### src/rtl/pipe_if_pkg.sv
//============================================================================
// Module  : pipe_if_pkg
// Brief   : Shared encodings and reset constants for the instruction-fetch stage.
// Revision: 1.0
//============================================================================
`timescale 1ns/1ps
`default_nettype none

package pipe_if_pkg;

    localparam logic [31:0] RESET_PC = 32'h0000_0000;
    localparam logic [31:0] NOP_INST = 32'h0000_0000;

    typedef enum logic [1:0] {
        PCSRC_SEQ = 2'b00,
        PCSRC_BR  = 2'b01,
        PCSRC_JR  = 2'b10,
        PCSRC_J   = 2'b11
    } pcsrc_e;

    typedef enum logic [0:0] {
        S_REQ  = 1'b0,
        S_HOLD = 1'b1
    } fetch_state_e;

endpackage

`default_nettype wire

### src/rtl/pipe_if_if.sv
//============================================================================
// Module  : pipe_if_if
// Brief   : Fetch-stage bus: decode redirect/stall inputs, imem handshake, IF/ID.
// Revision: 1.0
//============================================================================
`timescale 1ns/1ps
`default_nettype none

interface pipe_if_if;
    logic [1:0]  pcsrc;
    logic [31:0] bpc;
    logic [31:0] rpc;
    logic [31:0] jpc;
    logic        wpcir;
    logic        imem_req;
    logic [31:0] imem_addr;
    logic [31:0] imem_rdata;
    logic        imem_ack;
    logic [31:0] if_inst;
    logic [31:0] if_pc4;
    logic        if_valid;

    modport master (
        input  pcsrc, bpc, rpc, jpc, wpcir, imem_rdata, imem_ack,
        output imem_req, imem_addr, if_inst, if_pc4, if_valid
    );

    modport slave (
        output pcsrc, bpc, rpc, jpc, wpcir, imem_rdata, imem_ack,
        input  imem_req, imem_addr, if_inst, if_pc4, if_valid
    );
endinterface

`default_nettype wire

### src/rtl/pipe_if_mux4x32.sv
//============================================================================
// Module  : mux4x32
// Brief   : 4-way 32-bit next-PC selector indexed by the pcsrc encoding.
// Revision: 1.0
//============================================================================
`timescale 1ns/1ps
`default_nettype none

module mux4x32
    import pipe_if_pkg::*;
(
    input  logic [1:0]  sel,
    input  logic [31:0] d0,
    input  logic [31:0] d1,
    input  logic [31:0] d2,
    input  logic [31:0] d3,
    output logic [31:0] y
);

    always_comb begin
        y = d0;
        case (sel)
            PCSRC_BR: y = d1;
            PCSRC_JR: y = d2;
            PCSRC_J:  y = d3;
            default:  y = d0;
        endcase
    end

endmodule

`default_nettype wire

### src/rtl/pipe_if.sv
//============================================================================
// Module  : pipe_if
// Brief   : Instruction-fetch stage: PC, req/ack imem fetch, skid, IF/ID register.
//           Optional perf counters when PIPE_IF_PERF_EN is defined.
// Revision: 1.0
//============================================================================
`timescale 1ns/1ps
`default_nettype none

module pipe_if
    import pipe_if_pkg::*;
(
    input  logic        clock,
    input  logic        resetn,
    pipe_if_if.master   bus
`ifdef PIPE_IF_PERF_EN
    ,
    output logic [31:0] perf_fetch,
    output logic [31:0] perf_stall
`endif
);

    fetch_state_e state_q, state_d;
    logic [31:0]  pc_q, pc_d;
    logic [31:0]  skid_q, skid_d;
    logic [31:0]  redir_pc_q, redir_pc_d;
    logic         redir_valid_q, redir_valid_d;
    logic [31:0]  if_inst_q, if_inst_d;
    logic [31:0]  if_pc4_q, if_pc4_d;
    logic         if_valid_q, if_valid_d;

    logic [31:0]  pc4;
    logic [31:0]  target;
    logic [31:0]  npc;
    logic         redirect;
    logic         accept;
    logic         imem_req;

    assign pc4      = pc_q + 32'd4;
    assign redirect = bus.wpcir && (bus.pcsrc != PCSRC_SEQ);
    // A redirect captured while the delay slot was still in flight wins.
    assign npc      = redir_valid_q ? redir_pc_q : target;

    mux4x32 u_npc_mux (
        .sel (bus.pcsrc),
        .d0  (pc4),
        .d1  (bus.bpc),
        .d2  (bus.rpc),
        .d3  (bus.jpc),
        .y   (target)
    );

    always_comb begin
        state_d       = state_q;
        pc_d          = pc_q;
        skid_d        = skid_q;
        redir_pc_d    = redir_pc_q;
        redir_valid_d = redir_valid_q;
        if_inst_d     = if_inst_q;
        if_pc4_d      = if_pc4_q;
        if_valid_d    = if_valid_q;
        accept        = 1'b0;

        case (state_q)
            S_REQ: begin
                if (bus.imem_ack) begin
                    if (bus.wpcir) begin
                        accept = 1'b1;
                    end else begin
                        skid_d  = bus.imem_rdata;
                        state_d = S_HOLD;
                    end
                end else if (bus.wpcir) begin
                    if_inst_d  = NOP_INST;
                    if_pc4_d   = pc4;
                    if_valid_d = 1'b0;
                    if (redirect) begin
                        redir_pc_d    = target;
                        redir_valid_d = 1'b1;
                    end
                end
            end
            S_HOLD: begin
                if (bus.wpcir) begin
                    accept  = 1'b1;
                    state_d = S_REQ;
                end
            end
            default: state_d = S_REQ;
        endcase

        if (accept) begin
            if_inst_d     = (state_q == S_HOLD) ? skid_q : bus.imem_rdata;
            if_pc4_d      = pc4;
            if_valid_d    = 1'b1;
            pc_d          = npc;
            redir_valid_d = 1'b0;
        end
    end

    always_ff @(posedge clock) begin
        if (!resetn) begin
            state_q       <= S_REQ;
            pc_q          <= RESET_PC;
            skid_q        <= NOP_INST;
            redir_pc_q    <= RESET_PC;
            redir_valid_q <= 1'b0;
            if_inst_q     <= NOP_INST;
            if_pc4_q      <= 32'd0;
            if_valid_q    <= 1'b0;
        end else begin
            state_q       <= state_d;
            pc_q          <= pc_d;
            skid_q        <= skid_d;
            redir_pc_q    <= redir_pc_d;
            redir_valid_q <= redir_valid_d;
            if_inst_q     <= if_inst_d;
            if_pc4_q      <= if_pc4_d;
            if_valid_q    <= if_valid_d;
        end
    end

    // Dropping req during reset is what abandons an outstanding fetch.
    assign imem_req      = resetn && (state_q == S_REQ);
    assign bus.imem_req  = imem_req;
    assign bus.imem_addr = pc_q;
    assign bus.if_inst   = if_inst_q;
    assign bus.if_pc4    = if_pc4_q;
    assign bus.if_valid  = if_valid_q;

`ifdef PIPE_IF_PERF_EN
    logic [31:0] perf_fetch_q;
    logic [31:0] perf_stall_q;

    always_ff @(posedge clock) begin
        if (!resetn) begin
            perf_fetch_q <= 32'd0;
            perf_stall_q <= 32'd0;
        end else begin
            if (accept) begin
                perf_fetch_q <= perf_fetch_q + 32'd1;
            end
            if (imem_req && !bus.imem_ack) begin
                perf_stall_q <= perf_stall_q + 32'd1;
            end
        end
    end

    assign perf_fetch = perf_fetch_q;
    assign perf_stall = perf_stall_q;
`endif

endmodule

`default_nettype wire

### src/flat_wrapper.sv
// flat-port wrapper written by rule: the top's interface ports become plain ports
module pipe_if_flat import pipe_if_pkg::*;
  (clock, resetn, bus_pcsrc, bus_bpc, bus_rpc, bus_jpc, bus_wpcir, bus_imem_rdata, bus_imem_ack, bus_imem_req, bus_imem_addr, bus_if_inst, bus_if_pc4, bus_if_valid);
  pipe_if_if bus_i ();
  input  logic clock;
  input  logic resetn;
  input wire logic [$bits(bus_i.pcsrc)-1:0] bus_pcsrc;
  input wire logic [$bits(bus_i.bpc)-1:0] bus_bpc;
  input wire logic [$bits(bus_i.rpc)-1:0] bus_rpc;
  input wire logic [$bits(bus_i.jpc)-1:0] bus_jpc;
  input wire logic [$bits(bus_i.wpcir)-1:0] bus_wpcir;
  input wire logic [$bits(bus_i.imem_rdata)-1:0] bus_imem_rdata;
  input wire logic [$bits(bus_i.imem_ack)-1:0] bus_imem_ack;
  output wire logic [$bits(bus_i.imem_req)-1:0] bus_imem_req;
  output wire logic [$bits(bus_i.imem_addr)-1:0] bus_imem_addr;
  output wire logic [$bits(bus_i.if_inst)-1:0] bus_if_inst;
  output wire logic [$bits(bus_i.if_pc4)-1:0] bus_if_pc4;
  output wire logic [$bits(bus_i.if_valid)-1:0] bus_if_valid;
  assign bus_i.pcsrc = bus_pcsrc;
  assign bus_i.bpc = bus_bpc;
  assign bus_i.rpc = bus_rpc;
  assign bus_i.jpc = bus_jpc;
  assign bus_i.wpcir = bus_wpcir;
  assign bus_i.imem_rdata = bus_imem_rdata;
  assign bus_i.imem_ack = bus_imem_ack;
  assign bus_imem_req = bus_i.imem_req;
  assign bus_imem_addr = bus_i.imem_addr;
  assign bus_if_inst = bus_i.if_inst;
  assign bus_if_pc4 = bus_i.if_pc4;
  assign bus_if_valid = bus_i.if_valid;
  pipe_if u_core (.clock(clock), .resetn(resetn), .bus(bus_i));
endmodule
### config.mk
export PLATFORM = asap7
export DESIGN_NAME = pipe_if_flat
export DESIGN_NICKNAME = d
export VERILOG_FILES = /design/src/rtl/pipe_if_pkg.sv /design/src/rtl/pipe_if_if.sv /design/src/rtl/pipe_if_mux4x32.sv /design/src/rtl/pipe_if.sv /design/src/flat_wrapper.sv
export SDC_FILE = /design/constraint.sdc
export NUM_CORES = 1
export LEC_CHECK = 0
export BUFFER_PORTS_ARGS = -buffer_cell BUFx2_ASAP7_75t_R
export CAP_MARGIN = 10
export CORE_ASPECT_RATIO = 1.4
export CORE_UTILIZATION = 48
export CORNER = BC
export DETAILED_ROUTE_END_ITERATION = 6
export MAX_ROUTING_LAYER = M5
export PLACE_DENSITY = 0.86
export REMOVE_ABC_BUFFERS = 1
export SETUP_SLACK_MARGIN = 30.0
export SYNTH_ARGS = -nofsm -noshare
export SYNTH_HDL_FRONTEND = slang
export SYNTH_SLANG_ARGS = --single-unit
export TNS_END_PERCENT = 30
### constraint.sdc
# times in ps, capacitances in fF
create_clock -name clock -period 377 [get_ports clock]
set_clock_uncertainty 10 [all_clocks]
set_input_delay 56.55 -clock clock [delete_from_list [all_inputs] [get_ports clock]]
set_output_delay 56.55 -clock clock [all_outputs]
set_load 1 [all_outputs]
==> out/metrics.csv, run 1 <==
stage,metric,value,unit
sta,slew margin rel.,0.446,
worst_setup_path,slowest cell on the critical path,BUFx3,
cts,H-tree depth,4,
power_and_ir_drop,Max IR drop VDD,3.67,mV
cts,Root Buffer,BUFx4,
sta,Final Hold Viols,0,
global_routing,GRT busiest layer,M3,
sta,setup ws final,82.1,ps
sta,Final Cycle Share,0.782,
global_routing,vias in the first global route,9186,
cts,Post-CTS Setup Bufs,0,
drt,Detailed Routing Iterations Pass 1,4,
layout,Ant. Diodes,0,
floorplan,Initial Util,0.485,
worst_setup_path,worst-path maximum fanout,66,
drt,Vias/cell,7.39,
global_routing,first-pass GRT wire length,4.48,mm
layout,fill cell count,1269,
layout,final core utilization,0.580,
yosys,Ys Warns,1,
yosys,most frequent cell after synthesis,DFFHQNx1,
worst_setup_path,Slowest Stage Delay on Critical Path,47,ps
sta,worst-margin pin slew,177,ps
yosys,async set or reset register ratio after synthesis,0,
floorplan,Core Region,249,µm²
drt,DR WL/cell,2.20,µm
yosys,Synth area leader,DFFHQNx1,
layout,Synth-to-Final Area Change,19.5,%
global_routing,largest net degree at the start of global routing,73,
yosys,"Top FF cell, synth",DFFHQNx1,
outcome,status,"complete, no violations",
floorplan,die width,15.4,µm
drt,drt total wl,2.88,mm
sta,FMAX,3.39,GHz
hold_path,Hold WC Path Type,input port to register,
cts,CTS max path bufs,2,
cts,insertion delay to the later sink of the worst-skew pair,64,ps
cts,post-cts resize count,0,
drt,Vias,9641,
placement,pre-CTS setup slack,69.0,ps
worst_setup_path,crit-path cells,BUFx3 -> AND2x2 -> BUFx2,
sta,Final setup viols,0,
cts,CTS Buf Count,17,
floorplan,Die Y,20.8,µm
sta,TNS Setup,0,ps
cts,CTS tree,built,
floorplan,row cnt,69,
layout,nets,1287,
worst_setup_path,Crit Path Category,register to primary output,
global_routing,M4 global-route usage,0.0299,
placement,Port Buffer Count,231,
drt,Post-route DRC,0,
worst_setup_path,Crit. End Element,primary output,
placement,GPL Wtd Cong,0.602,
cts,Clock Sink Count,163,
drt,first-iteration detailed-routing DRC count,366,
yosys,"Cell Area, Synth",121,µm²
yosys,Mapped Cells,971,
layout,share of layout cells above drive strength 1,0.397,
yosys,top cell type's share of synthesized area,0.393,
global_routing,Congestion Overflow GR,0,
cts,"CTS clk-pin slew, worst paths",15,ps
sta,post-route minimum period,295,ps
worst_setup_path,worst path required time,310,ps
yosys,Synth top cells by count,"DFFHQNx1, INVx1, AO21x1, NAND2x1, OA211x2",
drt,"antenna viol nets, final",0,
placement,post-detail-place hpwl,2.06,mm
worst_setup_path,worst path buffer plus inverter count,2,
yosys,Synth Register Bits,163,
power_and_ir_drop,P_leak,88.5,nW
global_routing,M3 Track Usage GR,0.231,
sta,max-slew violations,0,
yosys,Mapped Avg Cell Area,0.125,µm²
yosys,sequential fraction of the synthesis area,0.393,
worst_setup_path,Setup crit start kind,register,
worst_setup_path,"delay-heaviest family, CP",buffers and inverters,
run,maxcap violations,0,
floorplan,die area,321,µm²
power_and_ir_drop,Power Density,12400,nW/µm²
worst_setup_path,CP arrival,228,ps
floorplan,IO Pins,232,
yosys,post-synth cell types,33,
sta,RSZ-0062 raised after global routing,false,
global_routing,GRT Total Usage,0.140,
yosys,top post-synthesis cells by area,"DFFHQNx1, OA211x2, AO21x1",
global_routing,M2 usage,0.218,
## power breakdown
group | leakage, nW | switching, W | internal [W]
clock | 6.77 | 0.000281 | 0.000496
sequential | 26.6 | 0.0000317 | 0.000704
combinational | 55.1 | 0.000135 | 0.000148
## logic make-up (layout without fill, tap and decap cells)
group	after synthesis	in the layout	share of synthesized area
compound gates	326	326	0.300
simple gates	265	265	0.194
buf+inv	202	397	0.0932
flops	163	163	0.393
xor+xnor	15	15	0.0200
## layer usage
metal  vias up  routed length (µm)
M7           -                   0
M6           0                   0
M5           0                 159
M4         167                 267
M3         654                1460
M2        5075                 984
M1        3745                   -
## cell type report
type                       instances  area [µm²]  area share
multi-input combinational        606        62.3       0.431
inverter                         121        5.29      0.0366
sequential                       163        47.5       0.329
clock inverter                     7        1.11     0.00766
clock buffer                      25        6.30      0.0436
tap                              138        4.02      0.0278
timing repair buffer             244        18.1       0.125
## through the flow
| step | cells | power [W] | area [µm²] | hold WS, ps |
|---|---|---|---|---|
| final | 1304 | 0.00180 | 145 | 3.09 |
| after global placement | 1270 | 0.00103 | 137 | 28.2 |
| after floorplan | 890 | 0.000946 | 115 | 24.2 |
| after detailed placement | 1270 | 0.00104 | 137 | 29.5 |
| after CTS | 1304 | 0.00180 | 145 | 0.0207 |
| after global routing | 1304 | 0.00183 | 145 | 0.254 |
## path summary, 6_finish.rpt
kind	startpoint	to	slack (ps)	cells after the start
worst max-delay path	u_core.state_q	bus_imem_req	82	3
worst min-delay path	bus_imem_rdata[5]	u_core.skid_q[5]	3	2
worst max register to register	u_core.state_q	u_core.bus.imem_addr[20]	93	6
worst min register to register	u_core.bus.if_valid	u_core.bus.if_valid	30	1
## worst register-to-register path, delay by kind of cell, from the launching register on
kind	cells	stage delay (ps)
simple gates	1	34
buf+inv	2	79
compound gates	3	115
flops	1	43
## sequential cells by signal, indices dropped and copies added, names as in the netlist
| signal | cells |
|---|---|
| u_core.redir_valid_q | 1 |
| u_core.redir_pc_q | 32 |
| u_core.bus.if_inst | 32 |
| u_core.skid_q | 32 |
| u_core.state_q | 1 |
| u_core.bus.imem_addr | 32 |
| u_core.bus.if_valid | 1 |
| u_core.bus.if_pc4 | 32 |
## repair_timing
action                     CTS  global route
hold endpoints to repair     2             0
setup endpoints to repair    0             0
hold buffers                 2             0
## layout by cell type (no fill, tap or decap), types with 6 or more instances in the layout
master,Yosys,layout
BUFx3,1,9
NAND2x1,94,94
OA211x2,89,89
OA21x2,17,17
OR4x1,8,8
AND3x1,25,25
AO21x1,107,107
AO32x1,42,42
NOR2x1,55,55
DFFHQNx1,163,162
AOI21x1,7,7
AO22x1,7,7
INVx1,121,121
AOI22x1,6,6
BUFx24,0,6
OAI22x1,8,8
AND2x2,48,48
XNOR2x2,13,13
BUFx10,0,16
OR3x1,21,19
BUFx2,79,234
OAI21x1,13,13
AO221x1,24,24
Note: power is estimated with default switching activity, not from simulation.
==> run 2: changes to the inputs <==
==> constraint.sdc (replaced) <==
# times in ps, capacitances in fF
create_clock -name clock -period 310 [get_ports clock]
set_clock_uncertainty 10 [all_clocks]
set_input_delay 46.5 -clock clock [delete_from_list [all_inputs] [get_ports clock]]
set_output_delay 46.5 -clock clock [all_outputs]
set_load 1 [all_outputs]
==> out/metrics.csv, run 2 (synthesized netlist as in run 1, its figures left out) <==
stage,metric,value,unit,change
outcome,status,"complete, no violations",,unchanged
global_routing,first-pass GRT wire length,4.64,mm,was 4.48 mm
drt,first-iteration detailed-routing DRC count,319,,was 366
cts,Post-CTS Setup Bufs,0,,unchanged
cts,Clock Sink Count,163,,unchanged
sta,setup ws final,35.5,ps,was 82.1 ps
sta,worst-margin pin slew,243,ps,was 177 ps
placement,pre-CTS setup slack,30.6,ps,was 69.0 ps
drt,Vias,9876,,"was 9,641"
power_and_ir_drop,P_int,0.00157,W,was 0.00135 W
layout,nets,1330,,"was 1,287"
floorplan,IO Pins,232,,unchanged
power_and_ir_drop,Sw Share,0.265,,was 0.249
worst_setup_path,Setup crit start kind,register,,unchanged
drt,Post-route DRC,0,,unchanged
power_and_ir_drop,Max IR drop VDD,5.49,mV,was 3.67 mV
cts,CTS tree,built,,unchanged
cts,"CTS clk-pin slew, worst paths",14,ps,was 15 ps
power_and_ir_drop,Combinational Power Share,0.169,,was 0.158
sta,slew margin rel.,0.240,,was 0.446
cts,insertion delay to the later sink of the worst-skew pair,64,ps,about the same
drt,drt total wl,2.97,mm,was 2.88 mm
power_and_ir_drop,Clock power frac,0.413,,was 0.433
floorplan,die width,15.4,µm,unchanged
power_and_ir_drop,Reg power frac,0.418,,was 0.410
worst_setup_path,Crit. End Element,register,,was primary output
layout,share of layout cells above drive strength 1,0.419,,was 0.397
layout,most frequent cells in the layout,"BUFx2, DFFHQNx1, INVx1",,unchanged
drt,Vias/cell,7.33,,was 7.39
placement,GPL Wtd Cong,0.596,,was 0.602
drt,"antenna viol nets, final",0,,unchanged
power_and_ir_drop,P_leak,90.4,nW,was 88.5 nW
worst_setup_path,worst path required time,360,ps,was 310 ps
layout,"most common cell after layout, fill and taps aside",BUFx2,,unchanged
cts,Root Buffer,BUFx4,,unchanged
sta,post-route minimum period,275,ps,
floorplan,Initial Util,0.485,,unchanged
global_routing,vias in the first global route,9321,,"was 9,186"
global_routing,GRT Total Usage,0.145,,was 0.140
floorplan,die area,321,µm²,unchanged
cts,CTS max path bufs,2,,unchanged
layout,Ant. Diodes,0,,unchanged
global_routing,Congestion Overflow GR,0,,unchanged
floorplan,Die Y,20.8,µm,unchanged
power_and_ir_drop,Power Density,14400,nW/µm²,"was 12,400 nW/µm²"
worst_setup_path,worst-path maximum fanout,17,,was 66
layout,fill cell count,1246,,"was 1,269"
sta,FMAX,3.64,GHz,
worst_setup_path,Crit Path Category,register to register,,was register to primary output
cts,CTS Buf Count,17,,unchanged
layout,Synth-to-Final Area Change,22.2,%,was 19.5%
drt,Detailed Routing Iterations Pass 1,4,,unchanged
power_and_ir_drop,Power Total,0.00213,W,was 0.00180 W
placement,post-detail-place hpwl,2.07,mm,was 2.06 mm
floorplan,row cnt,69,,unchanged
sta,max-slew violations,0,,unchanged
sta,Final Cycle Share,0.886,,
sta,Final Hold Viols,0,,unchanged
cts,H-tree depth,4,,unchanged
placement,Port Buffer Count,231,,unchanged
floorplan,Core Region,249,µm²,unchanged
sta,RSZ-0062 raised after global routing,true,,was false
worst_setup_path,CP arrival,324,ps,was 228 ps
drt,DR WL/cell,2.20,µm,about the same
power_and_ir_drop,switching power total,0.000565,W,was 0.000448 W
hold_path,Hold WC Path Type,input port to register,,unchanged
sta,Final setup viols,0,,unchanged
global_routing,largest net degree at the start of global routing,132,,was 73
run,maxcap violations,0,,unchanged
==> run 2: path summary, 6_finish.rpt <==
| path | startpoint | end | slack (ps) | cells past startpoint |
|---|---|---|---|---|
| min | bus_rpc[24] | u_core.redir_pc_q[24] | 3 | 3 |
| max reg2reg | u_core.bus.imem_addr[6] | u_core.bus.imem_addr[30] | 35 | 6 |
| max | u_core.bus.imem_addr[6] | u_core.bus.imem_addr[30] | 35 | 6 |
| min reg2reg | u_core.bus.if_valid | u_core.bus.if_valid | 28 | 1 |
==> run 2: area by class of cell <==
class	count	area, µm²	share of cell area
Clock buffer	22	5.35	0.0362
Timing Repair Buffer	287	21.5	0.145
Sequential cell	163	47.5	0.322
Tap cell	138	4.02	0.0272
Inverter	121	5.29	0.0358
Multi-Input combinational cell	606	62.3	0.421
Clock inverter	10	1.92	0.0130
==> run 2: per-layer routing <==
layer | wire length [µm] | global-route usage
M7 | 0 | -
M6 | 0 | -
M5 | 135 | 0.0343
M4 | 271 | 0.0301
M3 | 1530 | 0.245
M2 | 1030 | 0.230
==> run 2: per-stage QoR <==
step	instances	hold slack [ps]	utilization	instance area (µm²)	TNS, ps
6_report	1347	2.67	0.593	148	0
5_1_grt	1347	0.248	0.593	148	0
4_1_cts	1344	0.517	0.592	148	0
3_5_place_dp	1279	27.4	0.553	138	0
3_3_place_gp	1279	27.4	0.553	138	0
2_1_floorplan	890	24.2	-	115	-12817
==> run 2: timing repair <==
action / 4_1_cts / 5_1_grt
hold buffers: 33 / 3
hold endpoints to repair: 65 / 3
gates resized for setup: 1 / 1
pin swaps: 0 / 1
endpoints found under the setup margin: 1 / 3
==> run 2: worst max-delay path: stages, from the launching register on <==
cell and delay (ps):
DFFHQNx1 44, OR5x1 48, OR3x2 49, OR3x2 38
OR3x2 31, XNOR2x1 18, AO222x2 31
==> run 2: power groups by stage <==
stage                     sequential (W)  clock [W]  combinational, W
final                           0.000892   0.000882          0.000361
after global routing            0.000894   0.000909          0.000377
after CTS                       0.000893   0.000886          0.000358
after detailed placement        0.000917          0          0.000348
after global placement          0.000916          0          0.000345
after floorplan                 0.000919          0          0.000231
